**config.mk**
```make
export PLATFORM = asap7
export DESIGN_NAME = or_bus_driver
export DESIGN_NICKNAME = d
export VERILOG_FILES = /design/src/rtl/or_drv_pkg.sv /design/src/rtl/or_drv_poll_timer.sv /design/src/rtl/or_bus_driver.sv
export SDC_FILE = /design/constraint.sdc
export NUM_CORES = 1
export LEC_CHECK = 0
export ABC_AREA = 1
export BUFFER_PORTS_ARGS = -buffer_cell BUFx4_ASAP7_75t_R
export CORE_AREA = 1.5 1.5 10.3 10.5
export CORNER = TC
export DETAILED_ROUTE_END_ITERATION = 10
export DIE_AREA = 0 0 11.8 12
export GPL_ROUTABILITY_DRIVEN = 0
export PLACE_DENSITY = 0.85
export SYNTH_ARGS = -nofsm -noshare
export SYNTH_HDL_FRONTEND = slang
export SYNTH_SLANG_ARGS = --single-unit
```
**constraint.sdc**
```tcl
# times in ps, capacitances in fF
create_clock -name CLK -period 320 [get_ports CLK]
set_clock_uncertainty 10 [all_clocks]
set_input_delay 80 -clock CLK [delete_from_list [all_inputs] [get_ports CLK]]
set_output_delay 80 -clock CLK [all_outputs]
set_load 2 [all_outputs]
```
**src/rtl/or_drv_pkg.sv**
```systemverilog
// Shared types and register map for the OR-engine bus driver.
package or_drv_pkg;

  typedef enum logic [2:0] {
    IDLE,
    POLL_A,
    WR_A,
    POLL_B,
    WR_B,
    POLL_Y,
    RD_Y,
    OUT
  } drv_state_t;

  localparam int unsigned REG_A_FULLN  = 0;
  localparam int unsigned REG_B_FULLN  = 1;
  localparam int unsigned REG_Y_EMPTYN = 2;
  localparam int unsigned REG_Y_DATA   = 3;
  localparam int unsigned REG_A_DATA   = 4;
  localparam int unsigned REG_B_DATA   = 5;

  function automatic logic is_poll(input drv_state_t s);
    return (s == POLL_A) || (s == POLL_B) || (s == POLL_Y);
  endfunction

endpackage

```
**src/rtl/or_drv_poll_timer.sv**
```systemverilog
// Poll-cycle counter: counts unsuccessful polls, flags the last allowed one.
module or_drv_poll_timer #(
  parameter int unsigned LIMIT = 1023
) (
  input  logic CLK,
  input  logic RST,
  input  logic clear,
  input  logic inc,
  output logic expired
);

  localparam int unsigned W = $clog2(LIMIT + 1);
  localparam logic [W-1:0] LAST = W'(LIMIT - 1);

  logic [W-1:0] count;

  always_ff @(posedge CLK) begin
    if (RST) begin
      count <= '0;
    end else if (clear) begin
      count <= '0;
    end else if (inc) begin
      count <= count + W'(1);
    end
  end

  // Asserted during the LIMIT-th consecutive poll cycle of a state.
  assign expired = (count >= LAST);

endmodule

```
**src/rtl/or_bus_driver.sv**
```systemverilog
// Bus master feeding operand pairs to the OR engine and returning its result.
// Optional result self-check enabled by defining OR_DRV_CHECK_EN.
//
// state  | meaning
// IDLE   | waiting for an operand pair
// POLL_A | waiting for engine A slot free (addr 0 bit0)
// WR_A   | writing operand A to addr 4
// POLL_B | waiting for engine B slot free (addr 1 bit0)
// WR_B   | writing operand B to addr 5
// POLL_Y | waiting for result available (addr 2 bit0)
// RD_Y   | popping result from addr 3
// OUT    | presenting result to the sink
module or_bus_driver
  import or_drv_pkg::*;
#(
  parameter int unsigned DATA_W       = 8,
  parameter int unsigned ADDR_W       = 3,
  parameter int unsigned POLL_TIMEOUT = 1023
) (
  input  logic              CLK,
  input  logic              RST,
  input  logic              in_valid,
  output logic              in_ready,
  input  logic [DATA_W-1:0] in_a,
  input  logic [DATA_W-1:0] in_b,
  output logic              out_valid,
  input  logic              out_ready,
  output logic [DATA_W-1:0] out_y,
  output logic [ADDR_W-1:0] write_address,
  output logic [DATA_W-1:0] write_data,
  output logic              write_en,
  input  logic              write_rdy,
  output logic [ADDR_W-1:0] read_address,
  output logic              read_en,
  input  logic [DATA_W-1:0] read_data,
  input  logic              read_rdy,
  output logic              busy,
  output logic              timeout_err,
  output logic              check_err,
  output logic [7:0]        mismatch_cnt
);

  drv_state_t        state;
  drv_state_t        nxt;
  logic [DATA_W-1:0] a_q;
  logic [DATA_W-1:0] b_q;
  logic              poll_ok;
  logic              in_poll;
  logic              tmr_inc;
  logic              tmr_clr;
  logic              tmr_expired;
  logic              timeout_hit;

  or_drv_poll_timer #(
    .LIMIT (POLL_TIMEOUT)
  ) u_timer (
    .CLK     (CLK),
    .RST     (RST),
    .clear   (tmr_clr),
    .inc     (tmr_inc),
    .expired (tmr_expired)
  );

  // Timer only runs through unsuccessful poll cycles, so it is zero on every state entry.
  always_comb begin
    poll_ok     = read_rdy && read_data[0];
    in_poll     = is_poll(state);
    tmr_inc     = in_poll && !poll_ok && !tmr_expired;
    tmr_clr     = !tmr_inc;
    timeout_hit = in_poll && !poll_ok && tmr_expired;
    nxt         = state;
    case (state)
      IDLE:   if (in_valid && in_ready) nxt = POLL_A;
      POLL_A: if (poll_ok) nxt = WR_A;   else if (tmr_expired) nxt = IDLE;
      WR_A:   if (write_rdy) nxt = POLL_B;
      POLL_B: if (poll_ok) nxt = WR_B;   else if (tmr_expired) nxt = IDLE;
      WR_B:   if (write_rdy) nxt = POLL_Y;
      POLL_Y: if (poll_ok) nxt = RD_Y;   else if (tmr_expired) nxt = IDLE;
      RD_Y:   if (read_rdy) nxt = OUT;
      OUT:    if (out_ready) nxt = IDLE;
      default: nxt = IDLE;
    endcase
  end

  assign write_en = ((state == WR_A) || (state == WR_B)) && write_rdy;
  assign read_en  = (state == RD_Y) && read_rdy;

  always_ff @(posedge CLK) begin
    if (RST) begin
      state         <= IDLE;
      a_q           <= '0;
      b_q           <= '0;
      out_y         <= '0;
      in_ready      <= 1'b0;
      busy          <= 1'b0;
      out_valid     <= 1'b0;
      read_address  <= '0;
      write_address <= '0;
      write_data    <= '0;
      timeout_err   <= 1'b0;
    end else begin
      state     <= nxt;
      in_ready  <= (nxt == IDLE);
      busy      <= (nxt != IDLE);
      out_valid <= (nxt == OUT);
      if (state == IDLE && in_valid && in_ready) begin
        a_q <= in_a;
        b_q <= in_b;
      end
      if (state == RD_Y && read_rdy) out_y <= read_data;
      if (timeout_hit) timeout_err <= 1'b1;

      // Bus address/data are decoded from the next state so they are valid for the whole state.
      case (nxt)
        POLL_A:  read_address <= ADDR_W'(REG_A_FULLN);
        POLL_B:  read_address <= ADDR_W'(REG_B_FULLN);
        POLL_Y:  read_address <= ADDR_W'(REG_Y_EMPTYN);
        RD_Y:    read_address <= ADDR_W'(REG_Y_DATA);
        default: read_address <= '0;
      endcase
      case (nxt)
        WR_A: begin
          write_address <= ADDR_W'(REG_A_DATA);
          write_data    <= a_q;
        end
        WR_B: begin
          write_address <= ADDR_W'(REG_B_DATA);
          write_data    <= b_q;
        end
        default: begin
          write_address <= '0;
          write_data    <= '0;
        end
      endcase
    end
  end

`ifdef OR_DRV_CHECK_EN
  always_ff @(posedge CLK) begin
    if (RST) begin
      check_err    <= 1'b0;
      mismatch_cnt <= '0;
    end else if (state == RD_Y && read_rdy && (read_data != (a_q | b_q))) begin
      check_err <= 1'b1;
      if (mismatch_cnt != 8'hFF) mismatch_cnt <= mismatch_cnt + 8'd1;
    end
  end
`else
  assign check_err    = 1'b0;
  assign mismatch_cnt = '0;
`endif

endmodule
```
==> results.md, run 1 <==
* Vias in the first global route at ~2300
* Area contributors post-synth: DFFHQNx1 42%, NOR2x1 8.6%, NOR3x1 7.5%
* Port buffer count at 55
* Inserted Diodes at 0
* H-Tree Depth at 2
* Worst-skew pair later-pin latency at ~58 ps
* Reg clk slew, reported paths at between 40 and 50 ps
* # rows at 32
* Final setup violating endpoints at 0
* P_leak at 0.0483 µW
* MaxCap Viol Count at 0
* Final non-filler cell total at 431
* Synth Flop Type: DFFHQNx1
* Post-placement cell count at just over 400
* Post-synthesis cell area at 36.5 µm²
* Ys Warns at 1
* Placeable Area at between 70 and 80 µm²
* Root Driver: BUFx2
* Fmax at 3.18 GHz
* Clock buffer count from CTS at 5
* Die width at ~12 µm
* Req. time, crit path at 355 ps
* Final Max Tran Viols at 0
* Status: finished, final reports clean
* Initial Util at 0.483
* Ports at 67
* Tightest Hold Check Type: primary input to flop
* Drt via density at between 5 and 6
* Area Overhead vs Synth at 30.6%
* Nets@finish at 396
* Startpoint types: flop
* Detailed-route via count at 2422
* Peak supply drop at 0.00233 V
* Flops & latches, synth at 53
* CP max FO at 5
* Post-synth top cells: 53 x DFFHQNx1, 41 x INVx1, 36 x NOR2x1, 29 x NAND2x1, 23 x OA21x2
* GRT overflow at 0
* Endpoint class of the critical path: flop
* Largest net degree at the start of global routing at 33
* Power per cell area at about 9000 nW/µm²
* Detailed Route Iter0 Violations at 36
* Pre-antenna DRT Iters at 2
* First-pass GRT wire length at 1.06 mm
* Clock Tree Buf Depth at 2
* Max_slew headroom at 0.808
* CTS tree: built
* Most numerous cell in the Yosys netlist: DFFHQNx1
* Fillers at between 300 and 400
* Yosys top cell by area: DFFHQNx1
* R2R cell count at 12
* Crit path DAT at 350 ps
* Fin. Hold Viols at 0
* Routed Antenna Nets at 0
* HPWL Detailed at 504 µm
* DRC viols at 0
* Clk sinks at 53
* Async set or reset register ratio after synthesis at 0
* RSZ-0062 raised after global routing: true
* Register area share after synthesis at 0.423
* Chip height at 12 µm
* Die area at 142 µm²
* Syn avg cell area at 0.129 µm²
* Kind of critical path: flop to flop
* Final Cycle Share at 0.984
* Worst-Margin Slew at a little over 60 ps
* Hold depth at 2
* Mapped Cells at 283
* Total GRT Usage at 0.0564
* Wire per inst at 1.55 µm
* Routed wire length at 667 µm
* Final hold slack at 26.1 ps
* Yosys cell types at 26
* Share of post-route cells with drive strength above 1 at 0.431
* Min Clock Period, post-route at around 310 ps
* Top cell type's share of synthesized area at 0.423
## timing repair
item,4_1_cts,5_1_grt
setup buffers,4,12
gates resized for setup,1,12
hold buffers,0,0
pin swaps,1,13
cloned,0,2
setup endpoints to repair,10,10
## sequential cells by signal, indices dropped and copies added (netlist names)
name           cells
out_valid          1
u_timer.count     10
state              3
a_q                8
in_ready           1
busy               1
write_data         8
read_address       2
write_address      2
b_q                8
timeout_err        1
out_y              8
## layout by cell type, fill, tap and decap left out
| cell type | n |
|---|---|
| INVx1 | 41 |
| NAND3x2 | 2 |
| OA21x2 | 23 |
| NOR2x1 | 31 |
| AO21x1 | 4 |
| NAND2x2 | 1 |
| XOR2x2 | 2 |
| NOR2x2 | 7 |
| TIELOx1 | 11 |
| AND3x1 | 11 |
| BUFx4 | 54 |
| BUFx2 | 6 |
| AND2x2 | 5 |
| DFFHQNx1 | 53 |
| INVx2 | 2 |
| INVx3 | 1 |
| BUFx3 | 23 |
| NAND3x1 | 1 |
| NOR3x1 | 16 |
| XNOR2x1 | 1 |
| OR3x1 | 1 |
| NOR3x2 | 1 |
| AO32x1 | 1 |
| BUFx4f | 1 |
| BUFx6f | 11 |
| NAND2x1 | 29 |
| OAI21x1 | 6 |
| OA211x2 | 17 |
| AOI21x1 | 3 |
| BUFx10 | 2 |
## worst paths after layout
kind                    start             to  slack (ps)
hold / removal            RST       state[0]          26
setup / recovery     state[2]  write_data[0]           5
hold reg to reg   timeout_err    timeout_err          56
setup reg to reg     state[2]  write_data[0]           5
## final cells by class
cell class	count	area, µm²	area share
Tap cell	64	1.87	0.0391
Inverter	44	1.98	0.0416
Sequential cell	53	15.5	0.324
Timing Repair Buffer	89	9.24	0.194
Tie cell	11	0.481	0.0101
Multi-Input combinational cell	162	17.8	0.374
Clock buffer	8	0.846	0.0177
## power by group
part | switching (µW) | total, µW | leakage, µW | internal (µW)
logic | 50.6 | 98.4 | 0.0356 | 47.7
registers | 9.09 | 221 | 0.0117 | 212
clock network | 59.2 | 104 | 0.00102 | 45.2
total | 119 | 424 | 0.0483 | 305
## kinds of logic (layout without fill, tap and decap cells)
group,after synthesis,count (layout),synth area share
XOR/XNOR,3,3,0.0136
AND/OR/NAND/NOR,105,105,0.300
AO/OA/AOI/OAI,54,54,0.160
buffers and inverters,67,141,0.103
flip-flops,53,53,0.423
other,1,11,0.00120
## metal layers
layer / share of wire / wire length [µm] / GRT usage
M5: 0.063 / 42 / 0.0285
M2: 0.41 / 274 / 0.125
M7: 0 / 0 / 0
M6: 0 / 0 / 0
M3: 0.44 / 294 / 0.0986
M4: 0.082 / 55 / 0.0265
## through the flow
| step | instance area, µm² | power [µW] | TNS (ps) | setup slack [ps] | util |
|---|---|---|---|---|---|
| 2_1_floorplan | 37.0 | 296 | 0 | 6.81 | - |
| 3_3_place_gp | 44.3 | 318 | -24.4 | -3.24 | 0.586 |
| 3_5_place_dp | 44.3 | 319 | -58.5 | -8.58 | 0.586 |
| 4_1_cts | 45.7 | 417 | -1.63 | -1.63 | 0.605 |
| 5_1_grt | 47.7 | 435 | -48.0 | -6.57 | 0.631 |
| 6_report | 47.7 | 424 | 0 | 5.16 | 0.631 |
## worst max-delay path, stage by stage, from the launching register on
cell and delay, ps:
DFFHQNx1 66, INVx2 16, BUFx6f 20, NAND2x2 12, NOR3x1 20, NOR2x1 21, NAND2x1 19, NOR2x2 17
OAI21x1 23, NOR2x1 18, OAI21x1 16, BUFx6f 29, NOR2x2 12
Power figures use the tool's default switching activity.
==> run 2, diff against run 1 <==
- CORE_AREA: 1.5 1.5 10.3 10.5 -> 1.5 1.5 7.8 14.1
- DIE_AREA: 0 0 11.8 12 -> 0 0 9.3 15.6
- PLACE_DENSITY: 0.85 -> 0.84
==> run 2 against run 1 <==
Non-clock buffer count decreased by 11. Global-route usage about the same. Die area is 2.5% higher. Register-to-register slack better by 3 ps. Via count is 4.2% lower. Sequential share of layout area up 0.58 points. Largest power group unchanged. Worst setup slack improved by 1.6 ps. Critical endpoint is now read_en. Design area decreased by 1.8%.
==> results.md, run 2 (synthesized netlist as in run 1, its figures left out) <==
* Tightest Hold Check Type: primary input to flop
* Fin. Hold Viols at 0 (unchanged)
* Area Overhead vs Synth at 28.3%
* DRC viols at 0 (unchanged)
* Routed wire length at 651 µm (-2.4%)
* Chip height at 15.6 µm (+30%)
* Worst-Margin Slew at 55.0 ps (-6.34 ps)
* Final setup violating endpoints at 0 (unchanged)
* # rows at 46 (+44%)
* Top reg by flops: u_timer.count
* Vias in the first global route at 2376 (+1.5%)
* Setup tns final at 0 ps (unchanged)
* Fillers at 413 (+6.4%)
* Power per cell area at 9040 nW/µm² (+1.8%)
* Final hold slack at 31.0 ps (+4.81 ps)
* Endpoint class of the critical path: output pin
* HPWL Detailed at 538 µm (+6.9%)
* CP Launch Point: state[2]
* R2R cell count at 12 (unchanged)
* Critical path endpoint: read_en
* Largest register FFs at 10 (unchanged)
* Ports at 67 (unchanged)
* Register area at 15.5 µm² (unchanged)
* RSZ-0062 raised after global routing: true
* Reg clk slew, reported paths at 28 ps (-18 ps)
* Routed length on M3 at 342 µm (+16%)
* Crit path DAT at 223 ps (-126 ps)
* Clk sinks at 53 (unchanged)
* Pre-antenna DRT Iters at 2 (unchanged)
* Final Cycle Share at 0.979 (-0.00505)
* Die area at 145 µm² (+2.5%)
* CP max FO at 3 (-2)
* Largest net degree at the start of global routing at 33 (unchanged)
* H-Tree Depth at 2 (unchanged)
* Root Driver: BUFx4
* Nets@finish at 385 (-2.8%)
* Commonest non-fill, non-tap cell in the layout: BUFx4
* Total GRT Usage at 0.0568 (+0.000453)
* Detailed Route Iter0 Violations at 51 (+42%)
* Inserted Diodes at 0 (unchanged)
* Req. time, crit path at 230 ps (-125 ps)
* Share of post-route cells with drive strength above 1 at 0.393 (-0.0373)
* Final Max Tran Viols at 0 (unchanged)
* Status: finished, final reports clean
* Slack of the worst reg-to-reg path at 8 ps (+3 ps)
* Port buffer count at 55 (unchanged)
* Worst-skew pair later-pin latency at 58 ps (about the same)
* Min Clock Period, post-route at 313 ps (-1.62 ps)
* R2r startpoint: state[2]
* Wire per inst at 1.45 µm (-6.1%)
* Fmax at 3.19 GHz (+0.52%)
* GRT overflow at 0 (unchanged)
* Most frequent cells in the layout: 58 x BUFx4, 53 x DFFHQNx1, 41 x INVx1
* First-pass GRT wire length at 1.07 mm (+0.76%)
* PnR worst setup slack at 6.78 ps (+1.62 ps)
* Hold_buf cts at 0 (unchanged)
* Max_slew headroom at 0.828 (+0.0198)
* Kind of critical path: flop to output pin
* M2 WL at 204 µm (-26%)
* Critical R2R Capture: write_data[0]
* Drt via density at 5.18 (-7.8%)
* MaxCap Viol Count at 0 (unchanged)
* M4 WL at 41 µm (-25%)
* Clock buffer count from CTS at 5 (unchanged)
* Initial Util at 0.470 (-0.0138)
* Detailed-route via count at 2320 (-4.2%)
* CTS tree: built
* Overall power at 424 µW (about the same)
* Pre-CTS WS at 7.76 ps (+16.3 ps)
* Routed Antenna Nets at 0 (unchanged)
* Clock Tree Buf Depth at 2 (unchanged)
* Peak supply drop at 0.00238 V (+2.1%)
* P_leak at 0.0452 µW (-6.6%)
* Die width at 9.30 µm (-21%)
* Startpoint types: flop
* Multi-input gate area at 17.3 µm² (-3.1%)
* Placeable Area at 77.8 µm² (+2.9%)
## run 2: through the flow
| stage | area [µm²] | instances | util |
|---|---|---|---|
| after floorplan | 37.0 | 293 | - |
| after global placement | 45.3 | 434 | 0.582 |
| after detailed placement | 45.3 | 434 | 0.582 |
| after CTS | 46.7 | 446 | 0.600 |
| after global routing | 46.9 | 448 | 0.603 |
| final | 46.9 | 448 | 0.603 |
## run 2: how the worst min path moves through the flow
stage	to	startpoint	cells past startpoint
2_1_floorplan	u_timer.count[5]	u_timer.count[5]	2
3_3_place_gp	u_timer.count[5]	u_timer.count[5]	2
3_5_place_dp	u_timer.count[3]	u_timer.count[3]	2
4_1_cts	out_valid	RST	2
5_1_grt	state[1]	RST	2
6_report	out_valid	RST	2
## run 2: power breakdown
part / internal [µW] / switching [µW]
combinational: 42.4 / 48.0
sequential: 213 / 8.70
clock: 52.9 / 59.2
total: 308 / 116
## run 2: worst max-delay path, cell delays in order, from the launching register on
cell      delay, ps
DFFHQNx1         68
INVx2            20
NAND2x1          18
NOR2x1           17
BUFx6f           22
BUFx4f           18
## run 2: what timing repair did
action | CTS | global route
pin swaps | 2 | 5
resized for setup | 2 | 2
setup buffers | 4 | 2
setup endpoints to repair | 2 | 10
## run 2: routing by layer
layer | vias up | part of all wire | GRT usage
M1 | 1015 | - | -
M2 | 1156 | 0.31 | 0.0900
M3 | 99 | 0.53 | 0.126
M4 | 50 | 0.063 | 0.0206
M5 | 0 | 0.095 | 0.0393
M6 | 0 | 0 | 0
M7 | - | 0 | 0
## run 2: final cells by class
cell class              instances  share of cell area
multi-input cells             162               0.369
flip-flops and latches         53               0.330
repair buffers                 78               0.171
well taps                      92              0.0572
inverters                      44              0.0423
clock buffers                   8              0.0202
tie cells                      11              0.0103
